`src/rtl/clkdiv_monitor.sv`:
```
// -----------------------------------------------------------------------------
// clkdiv_monitor
//   Checks the output of a synchronous mod-N clock divider. The divided signal
//   is sampled directly on the source clock, because the divider output is a
//   register on that same clock.
//   The block measures the period and the high time of the divided signal. It
//   flags any deviation from the expected values, reports a missing edge, and
//   maintains a lock indication.
//
// Optional feature: define CLKMON_STICKY_EN to add a sticky error flag
//   (err_sticky) with a clear input (err_clr). A set wins over a clear that
//   arrives in the same cycle.
//
// Ports:
//   clk          source clock (the clock that also drives the divider)
//   rst_n        asynchronous active-low reset
//   div_clk_in   divider output under test
//   err_clr      clear for err_sticky (CLKMON_STICKY_EN only)
//   err_sticky   latched error flag (CLKMON_STICKY_EN only)
//   edge_pulse   one-cycle pulse for each detected rising edge
//   period_meas  last captured period, in clk cycles
//   high_meas    last captured high time, in clk cycles
//   period_err   one-cycle pulse when a captured period is not EXP_PERIOD
//   high_err     one-cycle pulse when a captured high time is not EXP_HIGH
//   stuck_err    one-cycle pulse when no rising edge arrives within TIMEOUT
//   locked       set after LOCK_COUNT consecutive good periods
// -----------------------------------------------------------------------------
module clkdiv_monitor #(
  parameter int unsigned EXP_PERIOD = 6,
  parameter int unsigned EXP_HIGH   = 2,
  parameter int unsigned CNT_W      = 8,
  parameter int unsigned LOCK_COUNT = 4,
  parameter int unsigned TIMEOUT    = 24
) (
  input  logic             clk,
  input  logic             rst_n,
  input  logic             div_clk_in,
`ifdef CLKMON_STICKY_EN
  input  logic             err_clr,
  output logic             err_sticky,
`endif
  output logic             edge_pulse,
  output logic [CNT_W-1:0] period_meas,
  output logic [CNT_W-1:0] high_meas,
  output logic             period_err,
  output logic             high_err,
  output logic             stuck_err,
  output logic             locked
);

  localparam int unsigned GOOD_W = $clog2(LOCK_COUNT + 1);

  localparam logic [CNT_W-1:0]  CNT_MAX   = {CNT_W{1'b1}};
  localparam logic [CNT_W-1:0]  EXP_PER_C = CNT_W'(EXP_PERIOD);
  localparam logic [CNT_W-1:0]  EXP_HI_C  = CNT_W'(EXP_HIGH);
  localparam logic [CNT_W-1:0]  TIMEOUT_C = CNT_W'(TIMEOUT);
  localparam logic [GOOD_W-1:0] LOCK_C    = GOOD_W'(LOCK_COUNT);

  typedef enum logic [1:0] {
    ACQUIRE = 2'd0,
    MEASURE = 2'd1,
    TRACK   = 2'd2
  } state_t;

  state_t              state_r;
  logic                d_q_r;
  logic [CNT_W-1:0]    per_cnt_r;
  logic [CNT_W-1:0]    high_cnt_r;
  logic [GOOD_W-1:0]   good_cnt_r;
  logic [GOOD_W-1:0]   good_nxt_s;
  logic                rise_s;
  logic                fall_s;
  logic                per_ok_s;
  logic                high_ok_s;
  logic                timeout_s;

  assign rise_s    = div_clk_in & ~d_q_r;
  assign fall_s    = ~div_clk_in & d_q_r;
  assign per_ok_s  = (per_cnt_r == EXP_PER_C);
  assign high_ok_s = (high_cnt_r == EXP_HI_C);
  // A rise arriving in the same cycle as the timeout takes priority over it.
  assign timeout_s = (state_r != ACQUIRE) && !rise_s && (per_cnt_r == TIMEOUT_C);

  // Edge-detect delay register and the saturating period/high-time counters.
  always_ff @(posedge clk or negedge rst_n) begin
    if (!rst_n) begin
      d_q_r      <= 1'b0;
      per_cnt_r  <= {CNT_W{1'b0}};
      high_cnt_r <= {CNT_W{1'b0}};
    end else begin
      d_q_r <= div_clk_in;
      if (rise_s) begin
        per_cnt_r  <= CNT_W'(1);
        high_cnt_r <= CNT_W'(1);
      end else begin
        per_cnt_r <= (per_cnt_r == CNT_MAX) ? per_cnt_r : per_cnt_r + CNT_W'(1);
        if (div_clk_in && (high_cnt_r != CNT_MAX)) begin
          high_cnt_r <= high_cnt_r + CNT_W'(1);
        end else begin
          high_cnt_r <= high_cnt_r;
        end
      end
    end
  end

  // Next value of the good-period run length. Any error clears the run.
  always_comb begin
    good_nxt_s = good_cnt_r;
    if (state_r == ACQUIRE) begin
      good_nxt_s = {GOOD_W{1'b0}};
    end else if (timeout_s) begin
      good_nxt_s = {GOOD_W{1'b0}};
    end else if (fall_s && !high_ok_s) begin
      good_nxt_s = {GOOD_W{1'b0}};
    end else if (rise_s) begin
      if (!per_ok_s) begin
        good_nxt_s = {GOOD_W{1'b0}};
      end else if (good_cnt_r == LOCK_C) begin
        good_nxt_s = good_cnt_r;
      end else begin
        good_nxt_s = good_cnt_r + GOOD_W'(1);
      end
    end else begin
      good_nxt_s = good_cnt_r;
    end
  end

  // Monitor state machine with registered captures, pulses and lock status.
  always_ff @(posedge clk or negedge rst_n) begin
    if (!rst_n) begin
      state_r     <= ACQUIRE;
      good_cnt_r  <= {GOOD_W{1'b0}};
      edge_pulse  <= 1'b0;
      period_meas <= {CNT_W{1'b0}};
      high_meas   <= {CNT_W{1'b0}};
      period_err  <= 1'b0;
      high_err    <= 1'b0;
      stuck_err   <= 1'b0;
      locked      <= 1'b0;
    end else begin
      edge_pulse <= rise_s;
      period_err <= 1'b0;
      high_err   <= 1'b0;
      stuck_err  <= timeout_s;
      good_cnt_r <= good_nxt_s;
      locked     <= (good_nxt_s == LOCK_C);
      case (state_r)
        ACQUIRE: begin
          // Falls are ignored here. The first rise only starts a measurement.
          if (rise_s) begin
            state_r <= MEASURE;
          end
        end
        MEASURE, TRACK: begin
          if (fall_s) begin
            high_meas <= high_cnt_r;
            high_err  <= !high_ok_s;
          end
          if (rise_s) begin
            period_meas <= per_cnt_r;
            period_err  <= !per_ok_s;
            state_r     <= TRACK;
          end else if (timeout_s) begin
            state_r <= ACQUIRE;
          end
        end
        default: begin
          state_r <= ACQUIRE;
        end
      endcase
    end
  end

`ifdef CLKMON_STICKY_EN
  // Sticky error flag. It is set by any error pulse, and the set beats a clear.
  always_ff @(posedge clk or negedge rst_n) begin
    if (!rst_n) begin
      err_sticky <= 1'b0;
    end else if (period_err || high_err || stuck_err) begin
      err_sticky <= 1'b1;
    end else if (err_clr) begin
      err_sticky <= 1'b0;
    end
  end
`endif

endmodule

```
`config.mk`:
```
export PLATFORM = asap7
export DESIGN_NAME = clkdiv_monitor
export DESIGN_NICKNAME = d
export VERILOG_FILES = /design/src/rtl/clkdiv_monitor.sv
export SDC_FILE = /design/constraint.sdc
export NUM_CORES = 1
export LEC_CHECK = 0
export ABC_AREA = 1
export BUFFER_PORTS_ARGS = -buffer_cell BUFx2_ASAP7_75t_R
export CAP_MARGIN = 10
export CORE_AREA = 1 1 6.5 12.2
export CORNER = TC
export CTS_CLUSTER_DIAMETER = 8
export DETAILED_ROUTE_END_ITERATION = 10
export DIE_AREA = 0 0 7.5 13.2
export PLACE_DENSITY = 0.76
export SLEW_MARGIN = 10
export SYNTH_ARGS = -nofsm -noshare
export SYNTH_HDL_FRONTEND = slang
export SYNTH_SLANG_ARGS = --single-unit
```
`constraint.sdc`:
```
# times in ps, capacitances in fF
create_clock -name clk -period 340 [get_ports clk]
set_input_delay 0 -clock clk [delete_from_list [all_inputs] [get_ports clk]]
set_output_delay 0 -clock clk [all_outputs]
set_load 5 [all_outputs]
```
* After elaboration in Yosys (flattened, before gate mapping)
Cells that the tools add are included.
** Cells by class
- Eq/ne operators :: 12
- Multiplexer cells :: 18
- Bitwise gates (word level) :: 4
- Reduce and logical (&&, ||, !) cells :: 14
- $add $sub $neg :: 3
** Operators with widths (number)
- 8-bit two-way mux :: 4
- 3-bit two-way mux :: 6
- 8-bit by 1-bit adder with 8-bit output (second input constant) :: 2
- 8-bit by 2-bit == test with 1-bit output (second input constant) :: 1
- 8-bit by 3-bit == test with 1-bit output (second input constant) :: 1
- 8-bit by 5-bit == test with 1-bit output (second input constant) :: 1
- 8-bit == test (second input constant) :: 1
- 8-bit != test (second input constant) :: 1
- 3-bit == test (second input constant) :: 2
- 2-bit two-way mux :: 3
- 2-bit AND reduction :: 3
- 1-bit logical AND :: 4
- 1-bit two-way mux :: 4
- 2-bit != test (second input constant) :: 2
- 2-bit case mux with 2 select lines :: 1
- 2-bit nonzero test :: 2
- 3-bit by 1-bit adder with 3-bit output (second input constant) :: 1
- 1-bit zero test :: 3
- 3-bit != test (second input constant) :: 1
- 1-bit bitwise AND :: 2
- 2-bit by 1-bit == test with 1-bit output (second input constant) :: 1
- 2-bit == test (second input constant) :: 1
- 2-bit zero test :: 1
- 1-bit NOT :: 2
- 2-bit OR reduction :: 1
** Storage, ports and cells
- Register bits :: 43
- Input bits :: 3
- Output and inout port bits :: 21
- Word-level logic and storage cells :: 63

* Depth between registers and ports, before layout
Gate-level depths: netlist of the first run.
- Depth after elaboration :: 8
- Depth in mapped cells :: 9
- Depth with buffers taken out :: 9

* Worst setup path before layout of the first run
No wires, ideal clock.
- Path type :: register -> register
- From :: reg high_cnt_r[1]
- To :: reg high_cnt_r[0]
- Period minus slack after synthesis :: 244.2 ps
- Stages on the path, launching flop included :: 7
- Library setup time :: 23.4 ps
- Data required time :: 316.6 ps
- Setup slack :: 95.8 ps
- Buffers on the path :: 0
- Data arrival time :: 220.7 ps
- Cell sequence :: DFFASRHQNx1 > NOR3x1 > NAND3x1 > NOR3x1 > AOI21x1 > NAND2x1 > NAND2x1
** On the way
- Word-level cells in the longest chain between the ends :: 3
** Ends and longest elaborated chain
- start: declaration :: RTL line 68 : logic [CNT_W-1:0] high_cnt_r;
- start signal: assignment :: RTL line 89 : high_cnt_r <= {CNT_W{1'b0}};
- start signal: assignment :: RTL line 98 : high_cnt_r <= high_cnt_r + CNT_W'(1);
- start signal: assignment :: RTL line 100 : high_cnt_r <= high_cnt_r;
- 8-bit != test :: RTL line 97 : if (div_clk_in && (high_cnt_r != CNT_MAX)) begin
- 1-bit logical AND :: RTL line 97
- 2-bit nonzero test (no line)
Every way passes these cells.
A chain may end at the register's enable or synchronous reset.

* Worst setup path after layout of the first run
- From :: reg d_q_r
- To :: reg period_meas[2]
** On the way
- Word-level cells in the longest chain between the ends :: 3
** Ends and longest elaborated chain
- start: declaration :: RTL line 66 : logic d_q_r;
- start signal: assignment :: RTL line 91 : d_q_r <= div_clk_in;
- 1-bit NOT :: RTL line 77 : assign rise_s = div_clk_in & ~d_q_r;
- 1-bit bitwise AND :: RTL line 77
- 2-bit AND reduction (no line)
- end signal: assignment :: RTL line 134 : period_meas <= {CNT_W{1'b0}};
- end signal: assignment :: RTL line 160 : period_meas <= per_cnt_r;
- end: declaration :: RTL line 43 : output logic [CNT_W-1:0] period_meas,
Every way passes these cells.

==> results of run 1 <==
## kinds of logic (layout without fill, tap and decap cells)
family,Yosys count,count (layout)
buffers and inverters,53,82
and+or+nand+nor,98,98
DFF,43,43
AOI/OAI and AO/OA,41,41
xor gates and xnor gates,8,8
other,1,43
## final timing paths
check,from,end,depth (start not counted),slack [ps]
worst max-delay path,d_q_r,period_meas[2],5,56
worst min-delay path,div_clk_in,d_q_r,4,3
worst max register to register,d_q_r,period_meas[2],5,56
worst min register to register,state_r[1],state_r[1],1,63
max in group asynchronous,rst_n,per_cnt_r[1],3,298
min in group asynchronous,rst_n,high_meas[0],3,5
## metal layers
metal	vias to the layer above	global-route usage (%)
M1	832	-
M2	1139	14.3
M3	95	13.1
M4	22	2.09
M5	0	3.00
M6	0	0
M7	-	0
## power groups by stage
stage	Combinational [W]	Sequential, W	Clock, W
3_5_place_dp	0.000180	0.000178	0
3_3_place_gp	0.000179	0.000177	0
5_1_grt	0.000188	0.000177	0.000103
4_1_cts	0.000181	0.000175	0.0000988
2_1_floorplan	0.000166	0.000171	0
6_report	0.000180	0.000174	0.0000968
## flip-flops by register name, indices dropped and copies added, names as in the netlist, 2 cells and up
| name | count |
|---|---|
| high_cnt_r | 8 |
| high_meas | 8 |
| per_cnt_r | 8 |
| period_meas | 8 |
| good_cnt_r | 3 |
| state_r | 2 |
## per-stage QoR
step	util [%]	total power (W)	area, sq um	hold slack [ps]
CTS	67.3	0.000454	40.6	1.12
detailed placement	65.1	0.000358	39.3	13.9
global placement	65.1	0.000356	39.3	13.7
finish	67.3	0.000451	40.6	3.06
global route	67.3	0.000468	40.6	0.270
floorplan	-	0.000338	36.2	-21.2
## final cells by class
cell class,count,share of cell area (%)
sequential,43,40.1
multi-input combinational,147,36.8
tap,82,5.88
inverter,46,5.13
timing repair buffer,28,5.02
tie,43,4.63
clock buffer,7,2.19
clock inverter,1,0.179
## worst min-delay path, cell delays in order
cell and delay [ps]:
BUFx2 15, BUFx2 17, BUFx2 24, BUFx2 22
## Yosys cell counts
master,number
DFFASRHQNx1,43
INVx1,42
NOR2x1,36
NAND2x1,30
AO21x1,19
AND2x2,9
OA21x2,9
AOI21x1,7
OAI21x1,6
NOR2x2,5
XOR2x2,5
BUFx6f,4
NAND3x1,4
AND4x1,3
INVx2,3
NAND2x2,3
XNOR2x2,3
AND3x1,2
NOR3x1,2
OR3x1,2
AND2x4,1
AND3x2,1
BUFx12f,1
BUFx2,1
BUFx3,1
INVx3,1
TIEHIx1,1
## what timing repair did
action | CTS | global route
setup buffers | 0 | 0
gates resized for setup | 0 | 0
hold endpoints to repair | 58 | 0
hold buffers | 5 | 0
==> qor.yml, run 1 <==
logic_synthesis:
  synthCells: 244
  synth-compound-area-share_pct: 11.9
  synth_fa_ha_area_share_pct: 0
  synth_top_cell_area_share_pct: 47.4
  ys_ff_latch: 43
  netlist_top_cells_area: "DFFASRHQNx1 (47%), NOR2x1 (9.2%), NAND2x1 (7.6%), INVx1 (5.3%), AO21x1 (4.8%)"
  ys_warn_count: 1
  yosysSeqAreaShare_pct: 47.4
  synth_xor_area_share_pct: 3.73
  synth_top_area_cell: "DFFASRHQNx1"
  syn_area_sq_um: 34.4
  syn_avg_cell_area_sq_um: 0.141
  synth_comb_area_leader: "simple AND/OR/NAND/NOR gates"
  yosys.area_share.simple_pct: 27.9
  synth_cell_type_count: 27
setup_path:
  worstPathRequired_ps: 392
  crit_buf_inv: 1
  crit_top_cell: "NAND2x2"
  crit_family: "simple AND/OR/NAND/NOR gates"
  cp.arrival_ps: 336
  worstPathMaxFanout: 17
  path_class: "flop to flop"
  critPathMaxStageDelay_ps: 79
  cp_slowest_cell: "DFFASRHQNx1"
  endpoint_kind: "flop"
  crit_chain: "NAND2x2, INVx2, NAND2x2, NOR2x1, AO21x1"
  startpoint_type: "flop"
floorplanning:
  dieHeight_um: 13.2
  placementRows: 41
  core_area_sq_um: 60.4
  start_util_pct: 57.0
  io_pins: 24
  die_area_sq_um: 99.0
  die_w_um: 7.50
cells_and_area:
  nets: 317
  layout_common_cells: "DFFASRHQNx1 (43), TIEHIx1 (43), INVx1 (42)"
  area_growth_pct: 18.1
  drive_gt1_share_pct: 24.1
  multiInputGateArea_sq_um: 15.0
  seq_area_sq_um: 16.3
  layout.cells.non_filler: 397
  num-fill-cells: 316
  antennaDiodeCount: 0
pwr:
  p_leak_nw: 26.7
  clock_power_share_pct: 21.5
  p_switching_w: 0.000184
  p_seq_share_pct: 38.7
  power_density_nw_per_um2: 11100
  p_sw_share_pct: 40.9
  internal-power_w: 0.000267
  comb_power_share_pct: 39.9
  ir_drop_uv: 8110
grt:
  grt_start_max_net_pins: 44
  grt_pass1_vias: 1942
  track_usage_pct: 6.60
  grt_pass1_wl_um: 861
  gr-total-overflow: 0
clock_network:
  cts-htree-levels: 2
  clk_pin_slew_worst_paths_ps: 24
  clockRootBuffer: "BUFx4"
  cts_buffers: 5
  cts_sinks: 43
  clock_path_buffers: 2
  cts_tree: "built"
  clk_latency_ps: 57
timing:
  skew_ps: 3.28
  fin_ws_ps: 56.1
  period_needed_ps: 284
  rsz0062_at_grt: "no"
  fmax_mhz: 3520
  drv_slew: 0
  fin_crit_sh_pct: 83.5
  max_slew_margin_pct: 44.2
  finalHoldViolCount: 0
  setup_tns_ps: 0
  worst_slew_pin_slew_ps: 179
  finalSetupViolCount: 0
route:
  ant_nets: 0
  wl_m3_um: 249
  dr_wl_m4_um: 41
  wl_m2_um: 185
  via_per_inst: 5.26
  drtIter0Drc: 28
  drcViolationCount: 0
  highest_layer: "M5"
  routed_wl_um: 493
  routedWlPerCell_um: 1.24
  via_count: 2088
  firstDrtPassIters: 2
flow_run:
  drv_cap: 0
place:
  placed_cells: 384
  port_buffers: 23
  place.gp.congestion: 0.514
  place_ws_ps: 61.2
  hpwl_um: 373
hold_path:
  min_path_type: "input port to flop"
status:
  status: "complete, no violations"
Power figures use the tool's default switching activity.
==> run 2: changes to the inputs <==
--- a/config.mk
+++ b/config.mk
@@ -8,12 +8,12 @@
 export ABC_AREA = 1
 export BUFFER_PORTS_ARGS = -buffer_cell BUFx2_ASAP7_75t_R
 export CAP_MARGIN = 10
-export CORE_AREA = 1 1 6.5 12.2
+export CORE_AREA = 1 1 6.8 12.6
 export CORNER = TC
 export CTS_CLUSTER_DIAMETER = 8
 export DETAILED_ROUTE_END_ITERATION = 10
-export DIE_AREA = 0 0 7.5 13.2
-export PLACE_DENSITY = 0.76
+export DIE_AREA = 0 0 7.8 13.6
+export PLACE_DENSITY = 0.73
 export SLEW_MARGIN = 10
 export SYNTH_ARGS = -nofsm -noshare
 export SYNTH_HDL_FRONTEND = slang
==> constraint.sdc (replaced) <==
# times in ps, capacitances in fF
create_clock -name clk -period 250 [get_ports clk]
set_input_delay 0 -clock clk [delete_from_list [all_inputs] [get_ports clk]]
set_output_delay 0 -clock clk [all_outputs]
set_load 5 [all_outputs]
==> qor.yml, run 2 (synthesis results as in run 1) <==
setup_path:
  crit_top_cell: "NOR2x2"  # was NAND2x2
  rrSetupSlack_ps: 3  # was 56 ps
  critPathMaxStageDelay_ps: 82  # was 79 ps
  startpoint_type: "flop"  # unchanged
  worstPathRequired_ps: 290  # was 392 ps
  path_class: "flop to flop"  # unchanged
  cp.arrival_ps: 287  # was 336 ps
  r2r_end: "locked"  # was period_meas[2]
  cp_slowest_cell: "DFFASRHQNx1"  # unchanged
  crit_chain: "INVx1, NOR2x1, AND3x1, AOI21x1, NOR2x2, INVx3, NOR2x2, NOR2x2"  # was NAND2x2, INVx2, NAND2x2, NOR2x1, AO21x1
  reg2reg_depth: 8  # was 5
  r2r_start: "high_cnt_r[0]"  # was d_q_r
  endpoint_kind: "flop"  # unchanged
  worstPathMaxFanout: 4  # was 17
route:
  routed_wl_um: 554  # was 493 um
  firstDrtPassIters: 2  # unchanged
  routedWlPerCell_um: 1.29  # was 1.24 um
  via_per_inst: 5.00  # was 5.26
  ant_nets: 0  # unchanged
  drcViolationCount: 0  # unchanged
  via_count: 2145  # was 2088
  drtIter0Drc: 30  # was 28
floorplanning:
  dieHeight_um: 13.6  # was 13.2 um
  placementRows: 42  # was 41
  die_area_sq_um: 106  # was 99.0 sq um
  start_util_pct: 53.0  # was 57.0%
  die_w_um: 7.80  # was 7.50 um
  io_pins: 24  # unchanged
  core_area_sq_um: 64.9  # was 60.4 sq um
flow_run:
  drv_cap: 0  # unchanged
clock_network:
  cts_sinks: 43  # unchanged
  clk_latency_ps: 56  # was 57 ps
  cts-htree-levels: 2  # unchanged
  cts_buffers: 5  # unchanged
  clock_path_buffers: 2  # unchanged
  cts_tree: "built"  # unchanged
  clockRootBuffer: "BUFx4"  # unchanged
  clk_pin_slew_worst_paths_ps: 23  # was 24 ps
timing:
  skew_ps: 2.97  # was 3.28 ps
  finalHoldViolCount: 0  # unchanged
  drv_slew: 0  # unchanged
  rsz0062_at_grt: "yes"  # was no
  fin_crit_sh_pct: 98.9  # was 83.5%
  worst_slew_pin_slew_ps: 187  # was 179 ps
  finalSetupViolCount: 0  # unchanged
  fmax_mhz: 4040  # was 3520 MHz
  max_slew_margin_pct: 41.6  # was 44.2%
  period_needed_ps: 247  # was 284 ps
pwr:
  power_density_nw_per_um2: 15000  # was 11100 nW/um^2
  internal-power_w: 0.000391  # was 0.000267 W
  p_sw_share_pct: 40.0  # was 40.9%
  p_leak_nw: 31.5  # was 26.7 nW
  ir_drop_uv: 10500  # was 8110 uV
  comb_power_share_pct: 45.3  # was 39.9%
  p_seq_share_pct: 34.9  # was 38.7%
  clock_power_share_pct: 19.9  # was 21.5%
  p_switching_w: 0.000261  # was 0.000184 W
place:
  placed_cells: 409  # was 384
  placed_area_sq_um: 41.4  # was 39.3 sq um
  place.gp.congestion: 0.520  # was 0.514
  hpwl_um: 425  # was 373 um
  port_buffers: 23  # unchanged
cells_and_area:
  drive_gt1_share_pct: 30.7  # was 24.1%
  nets: 347  # was 317
  antennaDiodeCount: 0  # unchanged
  layout.cells.non_filler: 429  # was 397
  postLayoutCellArea_sq_um: 43.4  # was 40.6 sq um
  area_growth_pct: 26.2  # was 18.1%
  postLayoutCoreUtil_pct: 66.9  # was 67.3%
  layout_common_cells: "DFFASRHQNx1 (43), TIEHIx1 (43), INVx1 (42)"  # unchanged
hold_path:
  min_path_type: "input port to asynchronous set/reset pin"  # was input port to flop
grt:
  grt_start_max_net_pins: 44  # unchanged
  grt_pass1_wl_um: 934  # was 861 um
  track_usage_pct: 7.17  # was 6.60%
  gr-total-overflow: 0  # unchanged
  grt_pass1_vias: 2148  # was 1942
status:
  status: "complete, no violations"  # unchanged
-- run 2: worst max path at each step --
stage | to | start | depth (start not counted) | slack, ps
finish | locked | high_cnt_r[0] | 8 | 3
global placement | high_cnt_r[2] | high_cnt_r[1] | 6 | 5
global route | locked | high_cnt_r[0] | 8 | -8
detailed placement | high_cnt_r[1] | high_cnt_r[0] | 6 | -0.1
floorplan | high_cnt_r[0] | high_cnt_r[1] | 6 | 6
CTS | locked | high_cnt_r[0] | 8 | 1
-- run 2: worst max-delay path, delay by kind of cell, from the launching register on --
kind            cells  cell delay, ps
flops               1              82
buf+inv             2              39
simple gates        5              87
compound gates      1              21
-- run 2: metrics by stage --
stage	setup slack (ps)	hold WS [ps]	TNS, ps	total power [W]
floorplan	5.81	-21.2	0	0.000459
global placement	5.23	14.6	0	0.000514
detailed placement	-0.0973	14.5	-0.0973	0.000517
CTS	1.01	3.23	0	0.000647
global route	-8.09	3.88	-15.8	0.000677
finish	2.66	4.43	0	0.000652
-- run 2: power groups by stage --
| stage | logic (W) | registers, W | clock network (W) |
|---|---|---|---|
| floorplan | 0.000226 | 0.000233 | 0 |
| global placement | 0.000282 | 0.000232 | 0 |
| detailed placement | 0.000285 | 0.000233 | 0 |
| CTS | 0.000287 | 0.000228 | 0.000132 |
| global route | 0.000309 | 0.000230 | 0.000138 |
| finish | 0.000295 | 0.000227 | 0.000130 |
-- run 2: layout make-up --
type                    count  area, sq um
well taps                  84         2.45
inverters                  46         2.10
repair buffers             58         4.78
tie cells                  43         1.88
fillers                   372         21.5
flip-flops and latches     43         16.3
clock buffers               8        0.933
multi-input cells         147         15.0
-- run 2: what timing repair did --
item                                    in CTS  in global routing
resized for setup                            0                  1
endpoints found under the setup margin       0                 17
endpoints found under the hold margin       54                  0
hold buffers                                 5                  0
setup buffers                                0                  7
-- run 2: per-layer routing --
layer	global-route usage [%]	routed length, um	vias to the layer above
M3	17.0	327	73
M5	3.03	22	0
M2	12.3	169	1161
M6	0	0	0
M4	2.21	34	19
M1	-	-	892
M7	0	0	-
